**config.mk**
```make
export PLATFORM = ihp-sg13g2
export DESIGN_NAME = alu_arbiter
export DESIGN_NICKNAME = d
export VERILOG_FILES = /design/src/rtl/alu_arbiter_pkg.sv /design/src/rtl/alu_arbiter_rr_arb2.sv /design/src/rtl/alu_arbiter.sv
export SDC_FILE = /design/constraint.sdc
export NUM_CORES = 1
export LEC_CHECK = 0
export BUFFER_PORTS_ARGS = -buffer_cell sg13g2_buf_2
export CAP_MARGIN = 10
export CORE_ASPECT_RATIO = 0.75
export CORE_MARGIN = 20
export CORE_UTILIZATION = 44
export CTS_CLUSTER_DIAMETER = 40
export CTS_CLUSTER_SIZE = 5
export DETAILED_ROUTE_END_ITERATION = 10
export PLACE_DENSITY = 0.75
export SLEW_MARGIN = 20
export SYNTH_ARGS = -nofsm -noshare
export SYNTH_HDL_FRONTEND = slang
export SYNTH_SLANG_ARGS = --single-unit
```
**constraint.sdc**
```tcl
create_clock -name clk -period 1.03 [get_ports clk]
set_clock_uncertainty 0.15 [all_clocks]
set_input_delay 0.0515 -clock clk [delete_from_list [all_inputs] [get_ports clk]]
set_output_delay 0.0515 -clock clk [all_outputs]
set_load 0.05 [all_outputs]
```
**src/rtl/alu_arbiter_pkg.sv**
```systemverilog
// alu_arbiter_pkg: shared width default, ALU op codes and arbiter FSM states
package alu_arbiter_pkg;
    localparam int DW_DEF = 4;
    localparam logic [1:0] OP_ADD = 2'b00;
    localparam logic [1:0] OP_OR  = 2'b01;
    localparam logic [1:0] OP_AND = 2'b10;
    localparam logic [1:0] OP_INC = 2'b11;
    typedef enum logic [1:0] {
        ST_IDLE = 2'd0,
        ST_EXEC = 2'd1,
        ST_RESP = 2'd2
    } state_t;
endpackage

```
**src/rtl/alu_arbiter_rr_arb2.sv**
```systemverilog
// alu_arbiter_rr_arb2: two-way one-hot grant, round-robin on ties.
// ALU_ARB_FIXED_PRIO_EN: req0 always wins a tie and no last-grant input exists.
module alu_arbiter_rr_arb2 (
    input  logic       i_en,
`ifndef ALU_ARB_FIXED_PRIO_EN
    input  logic       i_last,
`endif
    input  logic [1:0] i_valid,
    output logic [1:0] o_grant
);
    always_comb begin
`ifdef ALU_ARB_FIXED_PRIO_EN
        o_grant = !i_en ? 2'b00 : i_valid[0] ? 2'b01 : {i_valid[1], 1'b0};
`else
        o_grant = !i_en ? 2'b00 : &i_valid ? (i_last ? 2'b01 : 2'b10) : i_valid;
`endif
    end
endmodule

```
**src/rtl/alu_arbiter.sv**
```systemverilog
// alu_arbiter: shares one external ALU between two valid/ready requesters.
// ALU_ARB_FIXED_PRIO_EN selects fixed priority to req0 instead of round-robin.
module alu_arbiter
    import alu_arbiter_pkg::*;
#(
    parameter int DW = DW_DEF
) (
    input  logic          clk,
    input  logic          rst,
    input  logic          req0_valid,
    output logic          req0_ready,
    input  logic [DW-1:0] req0_a,
    input  logic [DW-1:0] req0_b,
    input  logic [1:0]    req0_op,
    input  logic          req1_valid,
    output logic          req1_ready,
    input  logic [DW-1:0] req1_a,
    input  logic [DW-1:0] req1_b,
    input  logic [1:0]    req1_op,
    output logic          rsp0_valid,
    input  logic          rsp0_ready,
    output logic [DW-1:0] rsp0_sum,
    output logic          rsp0_cout,
    output logic          rsp1_valid,
    input  logic          rsp1_ready,
    output logic [DW-1:0] rsp1_sum,
    output logic          rsp1_cout,
    output logic [DW-1:0] alu_a,
    output logic [DW-1:0] alu_b,
    output logic [1:0]    alu_s,
    input  logic [DW-1:0] alu_sum,
    input  logic          alu_cout,
    output logic          busy
);
    state_t        r_state;
    logic          r_gsel;
    logic [DW-1:0] r_a, r_b, r_sum0, r_sum1;
    logic [1:0]    r_s;
    logic          r_cout0, r_cout1, r_rv0, r_rv1;
    logic [1:0]    w_grant;
    logic          w_cout, w_ack;
`ifndef ALU_ARB_FIXED_PRIO_EN
    logic          r_last;
`endif
    alu_arbiter_rr_arb2 u_arb (
        .i_en    (r_state == ST_IDLE),
`ifndef ALU_ARB_FIXED_PRIO_EN
        .i_last  (r_last),
`endif
        .i_valid ({req1_valid, req0_valid}),
        .o_grant (w_grant)
    );
    // the ALU reports its adder carry for every select; only ADD exposes it
    assign w_cout     = (r_s == OP_ADD) & alu_cout;
    assign w_ack      = r_gsel ? rsp1_ready : rsp0_ready;
    assign req0_ready = w_grant[0];
    assign req1_ready = w_grant[1];
    assign rsp0_valid = r_rv0;
    assign rsp1_valid = r_rv1;
    assign rsp0_sum   = r_sum0;
    assign rsp1_sum   = r_sum1;
    assign rsp0_cout  = r_cout0;
    assign rsp1_cout  = r_cout1;
    assign alu_a      = r_a;
    assign alu_b      = r_b;
    assign alu_s      = r_s;
    assign busy       = r_state != ST_IDLE;
    always_ff @(posedge clk) begin
        if (rst) begin
            r_state <= ST_IDLE;
            r_gsel  <= 1'b0;
            r_a     <= '0;
            r_b     <= '0;
            r_s     <= OP_ADD;
            r_sum0  <= '0;
            r_sum1  <= '0;
            r_cout0 <= 1'b0;
            r_cout1 <= 1'b0;
            r_rv0   <= 1'b0;
            r_rv1   <= 1'b0;
`ifndef ALU_ARB_FIXED_PRIO_EN
            r_last  <= 1'b1;
`endif
        end else begin
            case (r_state)
                ST_IDLE: if (|w_grant) begin
                    r_a     <= w_grant[1] ? req1_a  : req0_a;
                    r_b     <= w_grant[1] ? req1_b  : req0_b;
                    r_s     <= w_grant[1] ? req1_op : req0_op;
                    r_gsel  <= w_grant[1];
                    r_state <= ST_EXEC;
                end
                ST_EXEC: begin
                    if (r_gsel) begin
                        r_sum1  <= alu_sum;
                        r_cout1 <= w_cout;
                        r_rv1   <= 1'b1;
                    end else begin
                        r_sum0  <= alu_sum;
                        r_cout0 <= w_cout;
                        r_rv0   <= 1'b1;
                    end
`ifndef ALU_ARB_FIXED_PRIO_EN
                    r_last  <= r_gsel;
`endif
                    r_state <= ST_RESP;
                end
                ST_RESP: if (w_ack) begin
                    r_rv0   <= 1'b0;
                    r_rv1   <= 1'b0;
                    r_state <= ST_IDLE;
                end
                default: r_state <= ST_IDLE;
            endcase
        end
    end
endmodule

```
==> results.md, run 1 <==
* Status: complete, but fails checks
* Violated checks: negative setup slack
* Number of CTS-inserted buffers at 5
* Critical hold path startpoint: req0_valid
* Simple-gate share of the synthesized area at 0.1449
* Post-synth cell types at 21
* Largest net degree at the start of global routing at 9
* CTS sink count at 26
* GPL Wtd Cong at 0.5127
* Finish-stage setup viols at 22
* Initial core utilization at 0.4893
* Worst skew pair latency at 200 ps
* Seq/Total Area, Yosys at 0.5497
* H-tree depth at 2
* XOR/XNOR Fraction of Synth Area at 0
* Cells after synthesis at 134
* Critical R2R Launch: r_state[1]
* Synth cell count leaders: 26 x dfrbpq_1, 19 x nand2_1, 15 x a21oi_1
* Cell Area, Placed at 3139 um^2
* Worst vdd ir at 4.922 mV
* Max Buffers Root-to-Sink at 2
* Number of DRC markers in iteration 0 at 86
* Crit path launch: r_state[1]
* Worst Reg2Reg Path Length in Cells at 6
* Mapped Area at 2317 um^2
* IO Port Bufs at 55
* Placed Cells at 227
* Worst Setup Start Kind: register
* Post-synthesis mux area share at 0.03915
* Multi-input logic area at 912.6 um^2
* Vias at 1409
* Core Rows at 15
* CTS tree: done
* Total wire length at 6516 um
* Area contributors post-synth: dfrbpq_1 55%, a221oi_1 6.3%, nand2_1 6.0%
* Layout cell share with drive strength beyond 1 at 0.3507
* Reg area at 1277 um^2
* Design area at 3852 um^2
* Area delta synth->final at 66.25%
* Synthesized flop and latch total at 26
* Diode count at 0
* WP data arrival at 1040 ps
* Nets at 299
* Total gr overflow at 0
* Final hold slack at 47.04 ps
* Routed Metal2 length at 4109 um
* Max Slew Vio Count at 0
* Syn Area/Cell at 17.29 um^2
* Max-fanout violation count at 0
* Hold depth at 4
* Via-per-instance ratio at 5.257
* Metal3 WL post-DR at 2215 um
* Detailed Place HPWL at 4428 um
* Number of global-route vias before repair at 1447
* Final worst setup slack at -106.5 ps
* Total track usage at 0.06737
* Num tapcells at 0
* CP Max Fanout at 7
* Final cell count without fillers at 268
* Number of fill cells at 170
* Lkg Pwr at 93.78 nW
* Max-Slew Margin vs Limit at 0.8879
* RSZ-0062 raised after global routing: true
* Fmax achieved at 879.9 MHz
* Main synth FF type: dfrbpq_1
* WL per Instance at 24.31 um
* Clock transition at the registers of the reported paths at 50 ps
* Top-area cell type share of the netlist area at 0.5497
* ANT nets after route at 0
* Largest family of logic cells by synthesized area: compound AO/OA/AOI/OAI gates
* PD cells at 738.8 nW/um^2
* HP Class: in -> reg
* Worst-Margin Slew at 281.1 ps
* Final worst-path cycle share at 1.103
* Initial antenna violation count at 0
* DIE WIDTH at 123.8 um
* Global-route wire length before repair at 9691 um
* TritonRoute pass-1 iters at 4
* IO Pins at 56
* WS Path Type: reg -> reg
* # DRC at 0
* Synth warn at 1
* Root buffer cell: buf_4
* Compound-Gate Fraction of Synth Area at 0.1926
* Tmin final at 1136 ps
* Routed wl Metal4 at 191 um
* Count leader, synth: dfrbpq_1
* Max-cap viol count at 0
* Worst Setup End Kind: register
* Required time worst endpoint at 940 ps
* Core Box Area at 4736 um^2
* Die area at 12730 um^2
* Post-synth top area cell: dfrbpq_1
* Final Hold Vio Count at 0
* Die height at 102.8 um
-- registers in the layout, indices dropped and copies added, names as in the netlist --
name        flops
alu_a           4
rsp0_sum        4
r_last          1
r_state         2
rsp1_valid      1
rsp0_valid      1
alu_b           4
r_gsel          1
rsp1_cout       1
rsp1_sum        4
alu_s           2
rsp0_cout       1
-- final cells by class --
class	instances	area share
Timing Repair Buffer	111	0.3391
Sequential cell	26	0.3316
Multi-Input combinational cell	84	0.2369
Tie cell	26	0.04899
Inverter	14	0.02167
Clock buffer	5	0.01884
Clock inverter	2	0.002826
-- kinds of logic (layout without fill, tap and decap cells) --
logic type      Yosys count  in the layout
compound gates           39             39
buf+inv                  23            132
flops                    26             26
mux                       5              5
other cells               1             26
simple gates             40             40
-- final timing paths --
path,end,slack [ps]
setup / recovery,alu_b[2],-110
hold reg to reg,rsp1_cout,160
hold / removal,r_gsel,50
setup reg to reg,alu_b[2],-110
-- power by group --
group | total (mW) | switching [mW] | internal [mW]
combinational | 0.886 | 0.500 | 0.386
sequential | 1.55 | 0.0409 | 1.51
clock | 0.407 | 0.222 | 0.186
-- critical path, cell delays in order, from the launching register on --
cell and delay (ps):
dfrbpq_2 210, nor2_2 40, buf_2 90, o21ai_1 120, buf_4 210, a21oi_2 40
a221oi_1 130
-- stage by stage --
step	total power [mW]	setup TNS [ps]	utilization	setup WS, ps
2_1_floorplan	2.006	0	-	3.813
3_3_place_gp	2.231	0	0.6628	22.23
3_5_place_dp	2.252	-340.0	0.6628	-59.75
4_1_cts	2.743	-500.4	0.7820	-50.96
5_1_grt	2.962	-2371	0.8134	-163.1
6_report	2.846	-1083	0.8134	-106.5
-- cell usage in the layout (no fill, tap or decap), types with 7 or more instances in the layout --
master          n
a221oi_1       10
dlygate4sd3_1  26
tiehi          26
dfrbpq_1       24
inv_1          14
a21oi_2        10
buf_1          17
nand2_1        16
a21oi_1        12
buf_4           7
o21ai_1         7
buf_2          60
-- timing repair --
item                                   in CTS  in global routing
setup endpoints to repair                  19                 26
pin swaps                                  11                  5
setup buffers                               3                  5
endpoints found under the hold margin      20                  0
hold buffers                               26                  0
gates resized for setup                     8                 17
-- routing by layer --
layer,GRT usage,up-vias,part of all wire
Metal4,0,0,0.029
Metal5,0,-,0
Metal1,-,721,-
Metal3,0.08526,33,0.34
Metal2,0.1996,655,0.63
Power figures use the tool's default switching activity.
==> inputs of run 2 (changes only) <==
clock period = 1 ns   (was 1.03 ns; I/O delays follow)
==> results.md, run 2 (same netlist as run 1, synthesis figures left out) <==
* IO Port Bufs at 55 (unchanged)
* Final worst setup slack at -175.8 ps (-69.35 ps)
* Core Box Area at 4736 um^2 (unchanged)
* Diode count at 0 (unchanged)
* Initial core utilization at 0.4893 (unchanged)
* Core Rows at 15 (unchanged)
* Most frequent cells in the layout: 58 x buf_2, 27 x dlygate4sd3_1, 26 x tiehi
* Area delta synth->final at 68.75%
* Detailed Place HPWL at 4683 um (+5.8%)
* Worst Setup Start Kind: register
* Max-Slew Margin vs Limit at 0.8663 (-0.02159)
* Die area at 12730 um^2 (unchanged)
* Lkg Pwr at 86.81 nW (-7.4%)
* Power Internal at 2.146 mW (+3.0%)
* ANT nets after route at 0 (unchanged)
* Global-route wire length before repair at 9878 um (+1.9%)
* Cell Area, Placed at 3135 um^2 (-0.12%)
* Via-per-instance ratio at 5.263 (+0.10%)
* Largest net degree at the start of global routing at 9 (unchanged)
* HP Class: in -> reg
* Place WS at -127.0 ps (-67.23 ps)
* PD cells at 751.9 nW/um^2 (+1.8%)
* Fmax achieved at 850.5 MHz (-3.3%)
* Combinational Power Share at 0.313 (+0.002)
* Status: complete, but fails checks
* Max-fanout violation count at 0 (unchanged)
* Sw Ratio at 0.2699 (+0.001986)
* Total track usage at 0.06990 (+0.002530)
* WS Path Type: reg -> reg
* Final Hold Vio Count at 0 (unchanged)
* Number of global-route vias before repair at 1446 (-0.069%)
* Die height at 102.8 um (unchanged)
* Number of DRC markers in iteration 0 at 76 (-12%)
* Final cell count without fillers at 270 (+0.75%)
* Number of CTS-inserted buffers at 5 (unchanged)
* Total wire length at 6758 um (+3.7%)
* Layout cell share with drive strength beyond 1 at 0.3630 (+0.01222)
* Placed Cells at 227 (unchanged)
* WL per Instance at 25.03 um (+2.9%)
* Psw at 0.7934 mW (+4.1%)
* Nets at 301 (+0.67%)
* Worst vdd ir at 6.883 mV (+40%)
* Max Buffers Root-to-Sink at 2 (unchanged)
* H-tree depth at 2 (unchanged)
* Max-cap viol count at 0 (unchanged)
* Most common cell after layout, fill and taps aside: buf_2
* WP data arrival at 1060 ps (+20 ps)
* Total gr overflow at 0 (unchanged)
* CTS tree: done
* Initial antenna violation count at 0 (unchanged)
* Vias at 1421 (+0.85%)
* Max Slew Vio Count at 0 (unchanged)
* CP Max Fanout at 4 (-3)
* DIE WIDTH at 123.8 um (unchanged)
* Clock transition at the registers of the reported paths at 50 ps (about the same)
* Part of the power in registers at 0.544 (-0.002)
* Final worst-path cycle share at 1.176 (+0.07245)
* Num tapcells at 0 (unchanged)
* Root buffer cell: buf_4
* Clock Power Share at 0.143 (about the same)
* Worst skew pair latency at 190 ps (about the same)
* RSZ-0062 raised after global routing: true
* Worst Setup End Kind: register
* Violated checks: negative setup slack
* Required time worst endpoint at 880 ps (-60 ps)
* CTS sink count at 26 (unchanged)
* IO Pins at 56 (unchanged)
* Final setup TNS at -2387 ps (-1303 ps)
* GPL Wtd Cong at 0.5334 (+4.0%)
* TritonRoute pass-1 iters at 4 (unchanged)
* Design area at 3910 um^2 (+1.5%)
* # DRC at 0 (unchanged)
* Worst-Margin Slew at 335.2 ps (+54.13 ps)
* Tmin final at 1176 ps (+39.35 ps)
* Finish-stage setup viols at 25 (+14%)
[run 2: cell count changes in the layout (fill, tap and decap cells not counted)]
cell           change
buf_8              +4
nor2b_1            -3
nor2b_2            +3
buf_2              -2
a21oi_1            -1
a21oi_2            +1
buf_16             -1
dlygate4sd3_1      +1
inv_1              +1
inv_4              -1
[run 2: layout make-up]
type / count / area (um^2)
flip-flops and latches: 26 / 1277
multi-input cells: 84 / 929.0
clock inverters: 2 / 10.89
fillers: 188 / 825.6
repair buffers: 113 / 1354
tie cells: 26 / 188.7
inverters: 14 / 78.02
clock buffers: 5 / 72.58
[run 2: power groups by stage]
| stage | Combinational [mW] | Clock, mW | Sequential, mW |
|---|---|---|---|
| after global routing | 0.973 | 0.463 | 1.61 |
| after detailed placement | 0.709 | 0 | 1.62 |
| after CTS | 0.810 | 0.423 | 1.60 |
| final | 0.921 | 0.420 | 1.60 |
| after global placement | 0.686 | 0 | 1.61 |
| after floorplan | 0.304 | 0 | 1.78 |
[run 2: worst paths after layout]
kind,slack [ps],endpoint,depth (start not counted),from
worst max-delay path,-180,alu_b[0],6,r_state[0]
worst min-delay path,20,r_state[1],4,rsp1_ready
worst max register to register,-180,alu_b[0],6,r_state[0]
worst min register to register,160,rsp0_sum[0],2,rsp0_sum[0]
[run 2: repair_timing]
action                                  in CTS  in global routing
setup buffers                                6                  7
pin swaps                                   18                 17
resized for setup                           10                 19
hold endpoints to repair                    25                  0
endpoints found under the setup margin      18                 27
hold buffers                                27                  0
gates cloned                                 0                  0
[run 2: critical path, stage by stage (launching register included)]
cell and delay, ps:
dfrbpq_2 200, nor2_2 80, nand3_1 140, inv_2 100, buf_8 100, a21oi_2 60, a221oi_1 190
[run 2: stage by stage]
step / hold WS, ps / total power, mW / utilization
finish: 18.96 / 2.940 / 0.8257
global placement: 79.09 / 2.299 / 0.6621
CTS: 16.55 / 2.833 / 0.7897
floorplan: 5.757 / 2.079 / -
global route: 21.44 / 3.043 / 0.8257
detailed placement: 85.30 / 2.329 / 0.6621
[run 2: routing by layer]
| metal | up-vias | wire length (um) | share of wire | track usage |
|---|---|---|---|---|
| Metal5 | - | 0 | 0 | 0 |
| Metal4 | 0 | 303 | 0.045 | 0.004044 |
| Metal3 | 50 | 2389 | 0.35 | 0.08968 |
| Metal2 | 652 | 4064 | 0.60 | 0.2015 |
| Metal1 | 719 | - | - | - |
==> inputs of run 3 (changes only) <==
ABC_AREA = 1   (was default)
CORE_UTILIZATION = 45   (was 44)
PLACE_DENSITY = 0.76   (was 0.75)
==> results.md, run 3 <==
* Metal3 WL post-DR at 2922 um (+22%)
* Largest net degree at the start of global routing at 9 (unchanged)
* CTS tree: done
* Worst skew pair latency at 200 ps (about the same)
* Fmax achieved at 854.7 MHz (+0.49%)
* Post-synth cell types at 18 (-14%)
* Number of CTS-inserted buffers at 5 (unchanged)
* Final Hold Vio Count at 0 (unchanged)
* Finish-stage setup viols at 24 (-4.0%)
* Seq/Total Area, Yosys at 0.5102 (-0.03955)
* Core Box Area at 5167 um^2 (+9.1%)
* Total gr overflow at 0 (unchanged)
* PD cells at 686.6 nW/um^2 (-8.7%)
* # DRC at 0 (unchanged)
* Routed Metal2 length at 4080 um (+0.39%)
* CP Cell Sequence: nor2_2, buf_2, nand3_1, buf_4, nand2_2, buf_2, nand2_2, nor2b_2, nor2_2
* Critical hold path startpoint: rsp1_ready
* Max-Slew Margin vs Limit at 0.9352 (+0.06892)
* Die height at 104.5 um (+1.6%)
* Top-area cell type share of the netlist area at 0.5102 (-0.03955)
* Max Slew Vio Count at 0 (unchanged)
* Routed wl Metal4 at 666 um (+120%)
* Nets at 353 (+17%)
* CTS sink count at 26 (unchanged)
* TritonRoute pass-1 iters at 4 (unchanged)
* Number of global-route vias before repair at 1632 (+13%)
* Most frequent cells in the layout: 61 x buf_2, 34 x nand2_1, 27 x dlygate4sd3_1
* Critical R2R Launch: r_state[0]
* Max-cap viol count at 0 (unchanged)
* Initial antenna violation count at 0 (unchanged)
* Most common cell after layout, fill and taps aside: buf_2
* CP delay by family, top: simple AND/OR/NAND/NOR gates
* DIE WIDTH at 126.0 um (+1.8%)
* Reg-to-reg endpoint: alu_a[3]
* Tmin final at 1170 ps (-5.779 ps)
* Num tapcells at 0 (unchanged)
* GPL Wtd Cong at 0.5183 (-2.8%)
* Post-synth top area cell: dfrbpq_1
* Main synth FF type: dfrbpq_1
* Worst Setup End Kind: register
* Cell Area, Placed at 3342 um^2 (+6.6%)
* Syn Area/Cell at 13.95 um^2 (-19%)
* Vias at 1634 (+15%)
* Status: complete, but fails checks
* CP Max Fanout at 4 (unchanged)
* Reg2reg setup slack at -170 ps (about the same)
* WS Path Type: reg -> reg
* Clock transition at the registers of the reported paths at 50 ps (about the same)
* CP max stage cell: dfrbpq_2
* IO Port Bufs at 55 (unchanged)
* Synth cell count leaders: 48 x nand2_1, 27 x inv_1, 26 x dfrbpq_1
* WP data arrival at 1110 ps (+50 ps)
* Worst Reg2Reg Path Length in Cells at 9 (+3)
* Place WS at -46.10 ps (+80.88 ps)
* Layout cell share with drive strength beyond 1 at 0.3758 (+0.01281)
* IO Pins at 56 (unchanged)
* Worst Hold Endpoint: r_state[1]
* Area contributors post-synth: dfrbpq_1 51%, nand2_1 14%, inv_1 5.9%
* Hold depth at 5 (+1)
* Design area at 4257 um^2 (+8.9%)
* RSZ-0062 raised after global routing: true
* Mapped Area at 2497 um^2 (+7.8%)
* Worst vdd ir at 6.506 mV (-5.5%)
* Diode count at 0 (unchanged)
* Via-per-instance ratio at 5.075 (-3.6%)
* Die area at 13170 um^2 (+3.4%)
* Cells after synthesis at 179 (+34%)
* H-tree depth at 2 (unchanged)
* Synthesized flop and latch total at 26 (unchanged)
* WL per Instance at 23.82 um (-4.8%)
* Initial core utilization at 0.4831 (-0.006126)
* Worst-Margin Slew at 162.4 ps (-172.8 ps)
* Total track usage at 0.07355 (+0.003645)
* Global-route wire length before repair at 10640 um (+7.7%)
* Max-fanout violation count at 0 (unchanged)
* Final worst-path cycle share at 1.170 (-0.005779)
* ANT nets after route at 0 (unchanged)
* Detailed Place HPWL at 4218 um (-9.9%)
* Synth warn at 1 (unchanged)
* Lkg Pwr at 103.4 nW (+19%)
* Final worst setup slack at -170.0 ps (+5.779 ps)
* HP Class: in -> reg
* Final hold slack at 104.9 ps (+85.94 ps)
* Max Buffers Root-to-Sink at 2 (unchanged)
* Worst Setup Start Kind: register
* WP buf/inv at 3 (+1)
* Count leader, synth: nand2_1
* Crit path largest cell delay at 200 ps (about the same)
* Area delta synth->final at 70.49%
* Number of DRC markers in iteration 0 at 191 (+150%)
* Required time worst endpoint at 940 ps (+60 ps)
* Total wire length at 7670 um (+13%)
* Core Rows at 16 (+1)
* Violated checks: negative setup slack
* Root buffer cell: buf_4
[run 3: cell count changes in the layout (fill, tap and decap cells not counted), sizes merged]
cell    previous run  this run
nand2b             5         1
a221oi            10         0
nand3              1        13
nor2               6        12
buf               91        97
nor3               1         0
nand3b             2         0
nand2             19        51
a21oi             22        15
inv               16        31
mux2               5         0
o21ai              7        11
nor2b              5        11
[run 3: worst max path at each step]
stage	startpoint	end	slack, ps	depth (start not counted)
4_1_cts	r_state[0]	req1_ready	-80	6
3_5_place_dp	r_state[1]	alu_a[0]	-50	8
3_3_place_gp	r_state[1]	rsp1_sum[2]	-20	6
6_report	r_state[0]	alu_a[3]	-170	9
5_1_grt	r_state[0]	alu_a[3]	-220	9
2_1_floorplan	r_state[1]	alu_a[0]	30	8
[run 3: routing by layer]
metal,vias up,GRT usage,part of all wire
Metal1,828,-,-
Metal2,724,0.2127,0.53
Metal3,82,0.09525,0.38
Metal4,0,0.002541,0.087
Metal5,-,0,0
[run 3: cells by family (layout without fill, tap and decap cells)]
kind of cell           count (synthesis)  after routing  share of synthesized area
and+or+nand+nor                       89             89                     0.2849
DFF                                   26             26                     0.5102
buffers and inverters                 37            155                     0.1076
other                                  1             26                   0.002907
AOI/OAI and AO/OA                     26             26                    0.09448
[run 3: timing repair]
action / 4_1_cts / 5_1_grt
hold endpoints to repair: 24 / 0
endpoints found under the setup margin: 25 / 29
pin swaps: 9 / 8
setup buffers: 10 / 6
gates resized for setup: 31 / 26
hold buffers: 27 / 0
[run 3: report_power, final]
part / switching (mW) / internal [mW] / total (mW)
Combinational: 0.505 / 0.415 / 0.919
Sequential: 0.0409 / 1.54 / 1.58
Clock: 0.230 / 0.191 / 0.422
Total: 0.776 / 2.15 / 2.92
[run 3: stage by stage]
stage,std cells,util,power (mW),TNS (ps)
finish,322,0.8237,2.922,-2475
global route,322,0.8237,3.039,-3700
CTS,320,0.7967,2.816,-1030
detailed placement,277,0.6468,2.239,-531.9
global placement,277,0.6468,2.230,-130.9
floorplan,204,-,2.007,0
[run 3: cell type report]
class | instances | area (um^2)
Clock buffer | 5 | 72.58
Clock inverter | 2 | 10.89
Fill cell | 178 | 910.8
Inverter | 29 | 174.2
Multi-Input combinational cell | 115 | 1043
Sequential cell | 26 | 1279
Tie cell | 26 | 188.7
Timing Repair Buffer | 119 | 1488
[run 3: worst min-delay path, delay by kind of cell]
kind | cells | cell delay [ps]
AND/OR/NAND/NOR | 2 | 160
AO/OA/AOI/OAI | 2 | 150
buffers and inverters | 1 | 60
